--- src/rtl/rsr_stream_ctrl_if.sv ---
// Word/serial bus for rsr_stream_ctrl: producer handshake, shift-register taps, receive side.
// Handshake: a word moves on a rising edge where in_valid && in_ready; in_data is ignored otherwise.
interface rsr_stream_ctrl_if #(
  parameter int WIDTH = 8
);
  logic             in_valid;
  logic             in_ready;
  logic [WIDTH-1:0] in_data;
  logic             sr_si;
  logic             sr_so;
  logic             out_valid;
  logic [WIDTH-1:0] out_data;
  logic             busy;
  logic             dbg_state;

  modport master (
    output in_valid, in_data, sr_so,
    input  in_ready, sr_si, out_valid, out_data, busy, dbg_state
  );

  modport slave (
    input  in_valid, in_data, sr_so,
    output in_ready, sr_si, out_valid, out_data, busy, dbg_state
  );
endinterface

--- src/rtl/rsr_stream_ctrl.sv ---
// Serialises words MSB-first into an external free-running shift register and rebuilds them from its output.
// Define RSR_CHECK_EN to add the err port backed by a 2-entry expected-word FIFO.
module rsr_stream_ctrl #(
  parameter int WIDTH = 8,
  parameter int DEPTH = 4
) (
  input logic              clk,
  input logic              rst_n,
  rsr_stream_ctrl_if.slave bus
`ifdef RSR_CHECK_EN
  ,
  output logic             err
`endif
);
  localparam int CW = $clog2(WIDTH);

  typedef enum logic {IDLE = 1'b0, SEND = 1'b1} state_t;

  state_t           state;
  logic [CW-1:0]    cnt;
  logic [WIDTH-1:0] tx_reg;
  logic             in_ready_q;
  logic             sr_si_q;
  logic [DEPTH-1:0] mark;
  logic [WIDTH-1:0] rx_reg;
  logic [CW-1:0]    rcnt;
  logic             out_valid_q;
  logic [WIDTH-1:0] out_data_q;
  logic [WIDTH-1:0] rx_next;
  logic             last_bit;
  logic             rx_last;

  assign last_bit = (cnt == CW'(WIDTH - 1));
  assign rx_next  = {rx_reg[WIDTH-2:0], bus.sr_so};
  assign rx_last  = mark[DEPTH-1] && (rcnt == CW'(WIDTH - 1));

  // sr_si and in_ready are registered copies of what tx_reg/cnt will show after the edge.
  always_ff @(posedge clk or negedge rst_n) begin
    if (!rst_n) begin
      state      <= IDLE;
      cnt        <= '0;
      tx_reg     <= '0;
      in_ready_q <= 1'b1;
      sr_si_q    <= 1'b0;
    end else begin
      unique case (state)
        IDLE: begin
          if (bus.in_valid) begin
            state      <= SEND;
            tx_reg     <= bus.in_data;
            cnt        <= '0;
            in_ready_q <= 1'b0;
            sr_si_q    <= bus.in_data[WIDTH-1];
          end
        end
        SEND: begin
          if (last_bit) begin
            if (bus.in_valid) begin
              tx_reg     <= bus.in_data;
              cnt        <= '0;
              in_ready_q <= 1'b0;
              sr_si_q    <= bus.in_data[WIDTH-1];
            end else begin
              state      <= IDLE;
              in_ready_q <= 1'b1;
              sr_si_q    <= 1'b0;
            end
          end else begin
            tx_reg     <= tx_reg << 1;
            cnt        <= cnt + CW'(1);
            in_ready_q <= (cnt == CW'(WIDTH - 2));
            sr_si_q    <= tx_reg[WIDTH-2];
          end
        end
        default: state <= IDLE;
      endcase
    end
  end

  // mark mirrors the external register stage by stage, so its MSB qualifies sr_so.
  always_ff @(posedge clk or negedge rst_n) begin
    if (!rst_n) begin
      mark        <= '0;
      rx_reg      <= '0;
      rcnt        <= '0;
      out_valid_q <= 1'b0;
      out_data_q  <= '0;
    end else begin
      mark        <= (mark << 1) | DEPTH'(state == SEND);
      out_valid_q <= 1'b0;
      if (mark[DEPTH-1]) begin
        rx_reg <= rx_next;
        if (rx_last) begin
          rcnt        <= '0;
          out_valid_q <= 1'b1;
          out_data_q  <= rx_next;
        end else begin
          rcnt <= rcnt + CW'(1);
        end
      end
    end
  end

  assign bus.in_ready  = in_ready_q;
  assign bus.sr_si     = sr_si_q;
  assign bus.out_valid = out_valid_q;
  assign bus.out_data  = out_data_q;
  assign bus.busy      = (state == SEND) | (|mark) | (rcnt != '0);
  assign bus.dbg_state = state;

`ifdef RSR_CHECK_EN
  logic [WIDTH-1:0] exp_mem [2];
  logic             wr_ptr;
  logic             rd_ptr;
  logic [1:0]       level;
  logic             push;

  assign push = bus.in_valid & in_ready_q;

  // An empty FIFO on completion also counts as an error: a word arrived that was never sent.
  always_ff @(posedge clk or negedge rst_n) begin
    if (!rst_n) begin
      for (int i = 0; i < 2; i++) exp_mem[i] <= '0;
      wr_ptr <= 1'b0;
      rd_ptr <= 1'b0;
      level  <= '0;
      err    <= 1'b0;
    end else begin
      err <= 1'b0;
      if (push) begin
        exp_mem[wr_ptr] <= bus.in_data;
        wr_ptr          <= ~wr_ptr;
      end
      if (rx_last) begin
        rd_ptr <= ~rd_ptr;
        err    <= (level == 2'd0) || (exp_mem[rd_ptr] != rx_next);
      end
      level <= level + {1'b0, push} - {1'b0, rx_last};
    end
  end
`endif

endmodule

--- src/flat_wrapper.sv ---
// flat-port wrapper written by rule: the top's interface ports become plain ports
module rsr_stream_ctrl_flat 
#(
  parameter int WIDTH = 8,
  parameter int DEPTH = 4
)
  (clk, rst_n, bus_in_valid, bus_in_data, bus_sr_so, bus_in_ready, bus_sr_si, bus_out_valid, bus_out_data, bus_busy, bus_dbg_state);
  rsr_stream_ctrl_if #(.WIDTH(WIDTH)) bus_i ();
  input logic clk;
  input logic rst_n;
  input wire logic [$bits(bus_i.in_valid)-1:0] bus_in_valid;
  input wire logic [$bits(bus_i.in_data)-1:0] bus_in_data;
  input wire logic [$bits(bus_i.sr_so)-1:0] bus_sr_so;
  output wire logic [$bits(bus_i.in_ready)-1:0] bus_in_ready;
  output wire logic [$bits(bus_i.sr_si)-1:0] bus_sr_si;
  output wire logic [$bits(bus_i.out_valid)-1:0] bus_out_valid;
  output wire logic [$bits(bus_i.out_data)-1:0] bus_out_data;
  output wire logic [$bits(bus_i.busy)-1:0] bus_busy;
  output wire logic [$bits(bus_i.dbg_state)-1:0] bus_dbg_state;
  assign bus_i.in_valid = bus_in_valid;
  assign bus_i.in_data = bus_in_data;
  assign bus_i.sr_so = bus_sr_so;
  assign bus_in_ready = bus_i.in_ready;
  assign bus_sr_si = bus_i.sr_si;
  assign bus_out_valid = bus_i.out_valid;
  assign bus_out_data = bus_i.out_data;
  assign bus_busy = bus_i.busy;
  assign bus_dbg_state = bus_i.dbg_state;
  rsr_stream_ctrl #(.WIDTH(WIDTH), .DEPTH(DEPTH)) u_core (.clk(clk), .rst_n(rst_n), .bus(bus_i));
endmodule
--- config.mk ---
export PLATFORM = ihp-sg13g2
export DESIGN_NAME = rsr_stream_ctrl_flat
export DESIGN_NICKNAME = d
export VERILOG_FILES = /design/src/rtl/rsr_stream_ctrl_if.sv /design/src/rtl/rsr_stream_ctrl.sv /design/src/flat_wrapper.sv
export SDC_FILE = /design/constraint.sdc
export NUM_CORES = 1
export LEC_CHECK = 0
export BUFFER_PORTS_ARGS = -buffer_cell sg13g2_buf_4
export CAP_MARGIN = 10
export CORE_UTILIZATION = 55
export CTS_BUF_LIST = sg13g2_buf_2 sg13g2_buf_4 sg13g2_buf_8
export CTS_CLUSTER_DIAMETER = 50
export DETAILED_ROUTE_END_ITERATION = 12
export GPL_ROUTABILITY_DRIVEN = 0
export PLACE_DENSITY = 0.79
export SLEW_MARGIN = 20
export SYNTH_ARGS = -nofsm -noshare
export SYNTH_HDL_FRONTEND = slang
export SYNTH_SLANG_ARGS = --single-unit
--- constraint.sdc ---
create_clock -name clk -period 2.3 [get_ports clk]
set_input_delay 0.46 -clock clk [delete_from_list [all_inputs] [get_ports clk]]
set_output_delay 0.46 -clock clk [all_outputs]
set_load 0.02 [all_outputs]
==> key figures, run 1 <==
Clocking
  • Bufs on Longest Clock Path: 2
  • Post-CTS resize count: 0
  • Latest clock arrival within the worst-skew pair: 0.24 ns
  • CTS HTree Levels: 3
  • Hold_buf cts: 0
  • Postcts setup bufs: 0
  • Clock tree root driver cell: buf_2
  • CTS tree: done
  • Num CTS Buffers: 9
  • Clk sinks: 36
  • Clk slew on worst S/H paths: 0.06 ns

Timing
  • Fin Setup TNS: 0 ns
  • Actual slew at the worst max-slew pin: 0.234 ns
  • Slew Viols, Final: 0
  • Final-report setup violation count: 0
  • Post-layout min period: 1.50 ns
  • Period utilization: 0.650
  • Max-fanout violation count: 0
  • Slew HR: 0.907
  • Final worst slack: 0.805 ns
  • Worst hold slack: 0.210 ns
  • Hold Violations, Final: 0
  • RSZ-0062 raised after global routing: no
  • Fmax: 669 MHz
  • Final worst clock skew: 0.0133 ns

Synthesis
  • Syn Nets: 118
  • Synth warnings: 1
  • Synth Instances: 106
  • Sequential area share after synthesis: 0.665
  • Syn Area/Cell: 25.0 µm²
  • Synth Cell Area: 2650 µm²
  • Xor and xnor area share after synthesis: 0.0219
  • Simple-gate share of the synthesized area: 0.0643
  • #FFs+latches synth: 36
  • Post-synthesis mux area share: 0.192
  • Post-synthesis compound-gate area fraction: 0.0328
  • Main combinational cell family by area after synthesis: multiplexers
  • Post-synth cell types: 20

Route
  • Drt total wl: 3750 µm
  • Metal2 Routed Length: 2090 µm
  • Vias: 886
  • Drt drc: 0
  • DR iter-0 viols: 36
  • Drt wl/cell: 25.2 µm
  • Routed Metal3 length: 1640 µm
  • Avg Vias per Cell: 5.95
  • DRT Pass-1 Iters: 4
  • Post-route ant nets: 0
  • Metal4 Wirelength: 25 µm

Floorplan
  • Ports: 25
  • Tap Count: 0
  • Row count: 17
  • Initial Util: 0.597
  • Die W: 104 µm
  • Standard cell core area: 4440 µm²
  • Die H: 104 µm
  • Die Area: 10,900 µm²

Final layout
  • FILL cells: 195
  • Area Overhead vs Synth: 18.5%
  • Nets@finish: 159
  • Max reg flops: 8
  • Reg area: 1760 µm²
  • Multi-input logic area: 826 µm²
  • # diodes: 0
  • Share of cells above drive strength 1: 0.235

Critical path
  • Worst EP required: 1.84 ns
  • CP Max Fanout: 8
  • Reg2reg setup slack: 1.33 ns
  • Critical path data arrival time: 1.04 ns
  • CP endpoint kind: output pin
  • Worst r2r path cells: 4
  • Worst setup SP type: flip-flop
  • Critical path class: flip-flop to output pin

Min path
  • HP Class: flip-flop to flip-flop
  • Hold Path Stages: 0

Global route
  • Vias in the first global route: 1,010
  • All-Layer GR Usage: 0.0539
  • Final global-route overflow total: 0
  • First-pass GRT wire length: 6240 µm
  • Initial antenna violation count: 0
  • Largest net degree at the start of global routing: 9

Pwr
  • Peak supply drop: 0.00380 V
  • Cell leakage power: 104 nW
  • PD cells: 668 nW/µm²

Place
  • Hpwl dp: 2870 µm
  • IO Port Bufs: 24
  • Dpl ws: 0.991 ns

Outcome
  • Status: finished, final reports clean

Run
  • Total of max-cap violations: 0
==> cell type report <==
type	instances	share of cell area
multi-input combinational	61	0.263
timing repair buffer	34	0.134
sequential	36	0.562
inverter	5	0.00867
clock buffer	9	0.0260
clock inverter	4	0.00693
==> critical path, cell delays in order (launching register included) <==
cell and delay (ns):
dfrbpq_1 0.22, buf_1 0.19, nor4_1 0.22, nand2_1 0.08
buf_4 0.10
==> synth_stat cells <==
library cell / count / area, µm²
buf_1: 1 / 7.26
nand2b_1: 2 / 18.1
nor2b_1: 1 / 9.07
a22oi_1: 3 / 32.5
nand2_2: 1 / 10.9
a21oi_1: 4 / 36.3
xnor2_1: 2 / 29.0
dfrbpq_1: 36 / 1760
mux2_2: 1 / 20.0
nand4_1: 1 / 10.9
xor2_1: 2 / 29.0
mux2_1: 27 / 490
buf_2: 3 / 27.2
nor4_1: 2 / 21.8
nand2_1: 9 / 65.3
o21ai_1: 2 / 18.1
inv_1: 5 / 27.2
nand3_1: 2 / 18.1
nor2_1: 1 / 7.26
and2_1: 1 / 9.07
==> kinds of logic after synthesis <==
group,after synthesis
xor gates and xnor gates,4
muxes,28
buffers and inverters,9
and+or+nand+nor,20
AOI/OAI and AO/OA,9
DFF,36
==> power by group <==
group / internal (mW) / switching [mW]
Sequential: 1.22 / 0.117
Clock: 0.0821 / 0.133
Combinational: 0.328 / 0.221
==> layer usage <==
metal   GRT usage  part of all wire  vias up
Metal1          -                 -      480
Metal2      0.140              0.56      400
Metal3     0.0831              0.44        6
Metal4          0            0.0067        0
Metal5          0                 0        -
==> final timing paths <==
path / from / end
worst max-delay path: u_core.mark[3] / bus_busy
worst min-delay path: u_core.mark[0] / u_core.mark[1]
worst max register to register: u_core.bus.dbg_state / u_core.tx_reg[1]
worst min register to register: u_core.mark[0] / u_core.mark[1]
max in group asynchronous: rst_n / u_core.rx_reg[6]
min in group asynchronous: rst_n / u_core.cnt[1]
==> layout by cell type (no fill, tap or decap) <==
master,instances
dfrbpq_1,36
mux2_1,27
buf_4,24
buf_1,10
inv_1,9
nand2_1,9
buf_2,9
a21oi_1,4
a22oi_1,3
nand3_1,2
xor2_1,2
o21ai_1,2
nor4_1,2
nand2b_1,2
xnor2_1,2
nor2b_1,1
mux2_2,1
nand4_1,1
nand2_2,1
nor2_1,1
and2_1,1
==> stage by stage <==
stage,utilization,power [mW],area [µm²],std cells
after floorplan,-,1.69,2650,106
after global placement,0.684,1.88,3040,136
after detailed placement,0.684,1.91,3040,136
after CTS,0.707,2.12,3140,149
after global routing,0.707,2.21,3140,149
final,0.707,2.10,3140,149
No activity file was read; power rests on OpenSTA's default activity.
==> run 2, diff against run 1 <==
ABC_AREA = 1   (was not set)
CORE_UTILIZATION = 51   (was 55)
PLACE_DENSITY = 0.76   (was 0.79)
clock period = 1.35 ns   (was 2.3 ns; I/O delays follow)
==> key figures, run 2 <==
Pwr
  • PD cells: 1110 nW/µm²
  • Cell leakage power: 141 nW
  • Internal: 2.73 mW
  • Combinational share of power: 0.255
  • Seq pwr share: 0.613
  • Sw Pwr: 939 µW
  • Net Sw Frac: 0.256
  • Peak supply drop: 0.00543 V
  • Clk pwr share: 0.132

Outcome
  • Status: finished, final reports clean

Run
  • Total of max-cap violations: 0

Route
  • DRT Pass-1 Iters: 4
  • Vias: 1,108
  • Metal2 Routed Length: 2290 µm
  • DR iter-0 viols: 39
  • Metal4 Wirelength: 30 µm
  • Drt drc: 0
  • Drt total wl: 4150 µm
  • Routed Metal3 length: 1830 µm
  • Post-route ant nets: 0
  • Drt wl/cell: 20.4 µm
  • Avg Vias per Cell: 5.43

Timing
  • Fmax: 876 MHz
  • Worst hold slack: 0.207 ns
  • Actual slew at the worst max-slew pin: 0.224 ns
  • RSZ-0062 raised after global routing: no
  • Final worst slack: 0.208 ns
  • Max-fanout violation count: 0
  • Period utilization: 0.846
  • Slew HR: 0.911
  • Fin Setup TNS: 0 ns
  • Post-layout min period: 1.14 ns
  • Hold Violations, Final: 0
  • Final-report setup violation count: 0
  • Final worst clock skew: 0.00553 ns
  • Slew Viols, Final: 0

Clocking
  • Bufs on Longest Clock Path: 2
  • Hold_buf cts: 0
  • Latest clock arrival within the worst-skew pair: 0.21 ns
  • Postcts setup bufs: 0
  • Post-CTS resize count: 0
  • Num CTS Buffers: 9
  • Clock tree root driver cell: buf_4
  • CTS HTree Levels: 3
  • Clk slew on worst S/H paths: 0.04 ns
  • Clk sinks: 36
  • CTS tree: done

Critical path
  • Crit. Startpoint: u_core.mark[3]
  • Worst setup SP type: flip-flop
  • Slowest CP cell: dfrbpq_1
  • CP Max Fanout: 6
  • Crit path max-delay family: simple AND/OR/NAND/NOR gates
  • Critical path class: flip-flop to output pin
  • RR Startpoint: u_core.mark[3]
  • Critical path data arrival time: 0.87 ns
  • CP bufs+invs: 1
  • Worst reg2reg endpoint: u_core.bus.out_data[5]
  • Worst EP required: 1.08 ns
  • Cell chain of the critical path: nor4_1, nand4_1, buf_4
  • Worst r2r path cells: 4
  • Max stage delay on crit path: 0.23 ns
  • Reg2reg setup slack: 0.47 ns
  • CP endpoint kind: output pin

Floorplan
  • Initial Util: 0.528
  • Tap Count: 0
  • Ports: 25
  • Row count: 19
  • Die W: 109 µm
  • Die H: 109 µm
  • Standard cell core area: 5270 µm²
  • Die Area: 11,900 µm²

Final layout
  • Commonest cells after routing, fill and taps aside: 42 x nand2_1, 36 x dfrbpq_1, 33 x buf_4, 20 x inv_1, 20 x o21ai_1
  • Area Overhead vs Synth: 18.6%
  • Commonest non-fill, non-tap cell in the layout: nand2_1
  • # diodes: 0
  • Post-route insts no fill: 204
  • Nets@finish: 214
  • Share of cells above drive strength 1: 0.196
  • Max reg flops: 8
  • FILL cells: 280

Place
  • Placed cells: 191
  • IO Port Bufs: 24
  • Dpl ws: 0.417 ns
  • Hpwl dp: 3190 µm

Synthesis
  • Synth cell count leaders: 42 x nand2_1, 36 x dfrbpq_1, 20 x o21ai_1
  • Post-synth top area cell: dfrbpq_1
  • Synth top area cells: dfrbpq_1 63%, nand2_1 11%, o21ai_1 6.5%, nor2_1 4.2%, inv_1 3.1%
  • #FFs+latches synth: 36
  • Main synth FF type: dfrbpq_1
  • Post-synth cell types: 22
  • Synth warnings: 1
  • Syn Nets: 172
  • Sequential area share after synthesis: 0.634
  • Synth Instances: 160
  • Syn Area/Cell: 17.4 µm²
  • Synth Cell Area: 2780 µm²
  • Top-count cell post-synth: nand2_1
  • Synth top area share: 0.634

Min path
  • Hold path startpoint: u_core.mark[1]
  • Hold Path Stages: 0
  • HP Class: flip-flop to flip-flop
  • Hold Crit Endpoint: u_core.mark[2]

Global route
  • First-pass GRT wire length: 7130 µm
  • Initial antenna violation count: 0
  • Vias in the first global route: 1,206
  • All-Layer GR Usage: 0.0541
  • Largest net degree at the start of global routing: 9
  • Final global-route overflow total: 0
==> run 2: changes by cell type after synthesis, moves of 2 or more <==
cell     previous run  this run
o21ai_1             2        20
mux2_1             27         0
inv_1               5        16
a22oi_1             3         1
nor2_1              1        16
buf_8               0         2
nand2_1             9        42
buf_2               3         1
nand2_2             1         4
nor2b_1             1         6
==> run 2: worst max path at each step <==
stage,endpoint,slack [ns],cells past startpoint
2_1_floorplan,bus_busy,0.45,3
3_3_place_gp,bus_busy,0.49,3
3_5_place_dp,bus_busy,0.42,3
4_1_cts,bus_busy,0.18,3
5_1_grt,bus_busy,0.09,3
6_report,bus_busy,0.21,3
==> run 2: through the flow <==
stage	total power, mW	utilization	instance area (µm²)
4_1_cts	3.70	0.626	3300
2_1_floorplan	2.85	-	2780
6_report	3.67	0.626	3300
3_3_place_gp	3.15	0.597	3150
3_5_place_dp	3.21	0.597	3150
5_1_grt	3.88	0.626	3300
==> run 2: cell type report <==
| cell class | count | area, µm² | area share |
|---|---|---|---|
| clock buffer | 9 | 131 | 0.0396 |
| inverter | 17 | 94.3 | 0.0286 |
| multi-input combinational | 103 | 862 | 0.261 |
| sequential | 36 | 1760 | 0.534 |
| timing repair buffer | 35 | 428 | 0.130 |
| clock inverter | 4 | 21.8 | 0.00660 |
==> run 2: layer usage <==
metal / vias to the layer above / global-route usage / part of all wire
Metal2: 482 / 0.140 / 0.55
Metal4: 0 / 0 / 0.0072
Metal3: 10 / 0.0838 / 0.44
Metal5: - / 0 / 0
Metal1: 616 / - / -
==> run 2: cells by family (layout without fill, tap and decap cells) <==
kind of cell	after synthesis	in the layout	synth area share
AO/OA/AOI/OAI	26	26	0.0867
flip-flops	36	36	0.634
AND/OR/NAND/NOR	75	75	0.213
XOR/XNOR	2	2	0.0104
buffers and inverters	21	65	0.0567
==> run 2: power groups by stage <==
stage               logic, mW  clock network (mW)  registers [mW]
global placement        0.904                   0            2.25
finish                  0.937               0.486            2.25
detailed placement      0.938                   0            2.27
floorplan               0.563                   0            2.29
CTS                     0.946               0.497            2.26
global route             1.05               0.540            2.29
==> run 3, diff against run 2 <==
ABC_AREA = 0   (was 1)
PLACE_DENSITY = 0.77   (was 0.76)
clock period = 1 ns   (was 1.35 ns; I/O delays follow)
==> key figures, run 3 (synthesis results as in run 1) <==
Pwr
  • Total power: 5.05 mW
  • Peak supply drop: 0.00913 V
  • PD cells: 1560 nW/µm²
  • Cell leakage power: 125 nW

Timing
  • Actual slew at the worst max-slew pin: 0.233 ns
  • Final-report setup violation count: 0
  • Period utilization: 0.952
  • Fmax: 1050 MHz
  • Worst hold slack: 0.165 ns
  • Slew HR: 0.907
  • Fin Setup TNS: 0 ns
  • Slew Viols, Final: 0
  • Hold Violations, Final: 0
  • Final worst clock skew: 0.00250 ns
  • Post-layout min period: 0.952 ns
  • Final worst slack: 0.0478 ns
  • Max-fanout violation count: 0

Critical path
  • Worst EP required: 0.80 ns
  • Reg2reg setup slack: 0.15 ns
  • Critical path data arrival time: 0.75 ns
  • CP Max Fanout: 6
  • CP endpoint kind: output pin
  • Worst setup SP type: flip-flop
  • Critical path class: flip-flop to output pin

Floorplan
  • Tap Count: 0
  • Die H: 107 µm
  • Row count: 18
  • Die W: 107 µm
  • Ports: 25
  • Standard cell core area: 4870 µm²
  • Die Area: 11,500 µm²
  • Initial Util: 0.545

Clocking
  • Clock tree root driver cell: buf_4
  • Clk slew on worst S/H paths: 0.04 ns
  • Clk sinks: 36
  • CTS HTree Levels: 3
  • Postcts setup bufs: 0
  • Num CTS Buffers: 9
  • Latest clock arrival within the worst-skew pair: 0.21 ns
  • CTS tree: done
  • Bufs on Longest Clock Path: 2

Place
  • Dpl ws: 0.124 ns
  • Placed cells: 138
  • Hpwl dp: 2830 µm
  • IO Port Bufs: 24

Final layout
  • FILL cells: 229
  • Max reg flops: 8
  • Post-route insts no fill: 151
  • Nets@finish: 161
  • Share of cells above drive strength 1: 0.272
  • Commonest non-fill, non-tap cell in the layout: dfrbpq_1
  • # diodes: 0
  • Area Overhead vs Synth: 22.0%
  • Commonest cells after routing, fill and taps aside: 34 x dfrbpq_1, 33 x buf_4, 27 x mux2_1, 10 x buf_1

Route
  • Vias: 890
  • Avg Vias per Cell: 5.89
  • DRT Pass-1 Iters: 2
  • Drt total wl: 3900 µm
  • Routed Metal3 length: 1640 µm
  • Metal4 Wirelength: 24 µm
  • Post-route ant nets: 0
  • Drt wl/cell: 25.8 µm
  • Metal2 Routed Length: 2230 µm
  • DR iter-0 viols: 42
  • Drt drc: 0

Global route
  • First-pass GRT wire length: 5980 µm
  • All-Layer GR Usage: 0.0507
  • Initial antenna violation count: 0
  • Vias in the first global route: 975
  • Largest net degree at the start of global routing: 9
  • Final global-route overflow total: 0

Min path
  • HP Class: input port to flip-flop

Run
  • Total of max-cap violations: 0

Outcome
  • Status: finished, final reports clean
run 3: cell count changes in the layout (fill, tap and decap cells not counted), sizes merged, moves of 2 or more:
cell / delta
nor2b: -6
nor2: -16
o21ai: -18
a22oi: +2
inv: -12
nand2: -36
mux2: +28
run 3: path summary, 6_finish.rpt:
| check | depth (start not counted) | end | start |
|---|---|---|---|
| hold / removal | 3 | u_core.tx_reg[0] | bus_in_data[0] |
| min in group asynchronous | 1 | u_core.rx_reg[0] | rst_n |
| hold reg to reg | 0 | u_core.mark[3] | u_core.mark[2] |
| setup reg to reg | 3 | u_core.tx_reg[4] | u_core.cnt[0] |
| setup / recovery | 3 | bus_busy | u_core.mark[3] |
| max in group asynchronous | 2 | u_core.tx_reg[1] | rst_n |
run 3: cell type report:
type                       instances  area (µm²)  share of cell area
sequential                        36        1770               0.547
multi-input combinational         61         847               0.262
timing repair buffer              36         439               0.136
clock buffer                       9         131              0.0404
inverter                           5        27.2             0.00842
clock inverter                     4        21.8             0.00673
run 3: routing by layer:
metal	global-route usage	vias up	share of wire
Metal4	0	0	0.0062
Metal2	0.125	397	0.57
Metal5	0	-	0
Metal1	-	487	-
Metal3	0.0831	6	0.42
run 3: power by group:
part           internal (mW)  switching, mW
logic                  0.768          0.503
clock network          0.341          0.329
registers               2.82          0.293
total                   3.93           1.12
run 3: what timing repair did:
item	CTS	global route
hold buffers	0	0
setup endpoints to repair	0	2
resized for setup	0	5
run 3: per-stage QoR:
stage,utilization,area [µm²]
global route,0.664,3230
CTS,0.659,3210
detailed placement,0.628,3050
floorplan,-,2650
global placement,0.628,3050
finish,0.664,3230
run 3: worst max-delay path: stages, from the launching register on:
cell and delay, ns:
dfrbpq_2 0.21, nor4_2 0.16, nand2_1 0.07, buf_4 0.09
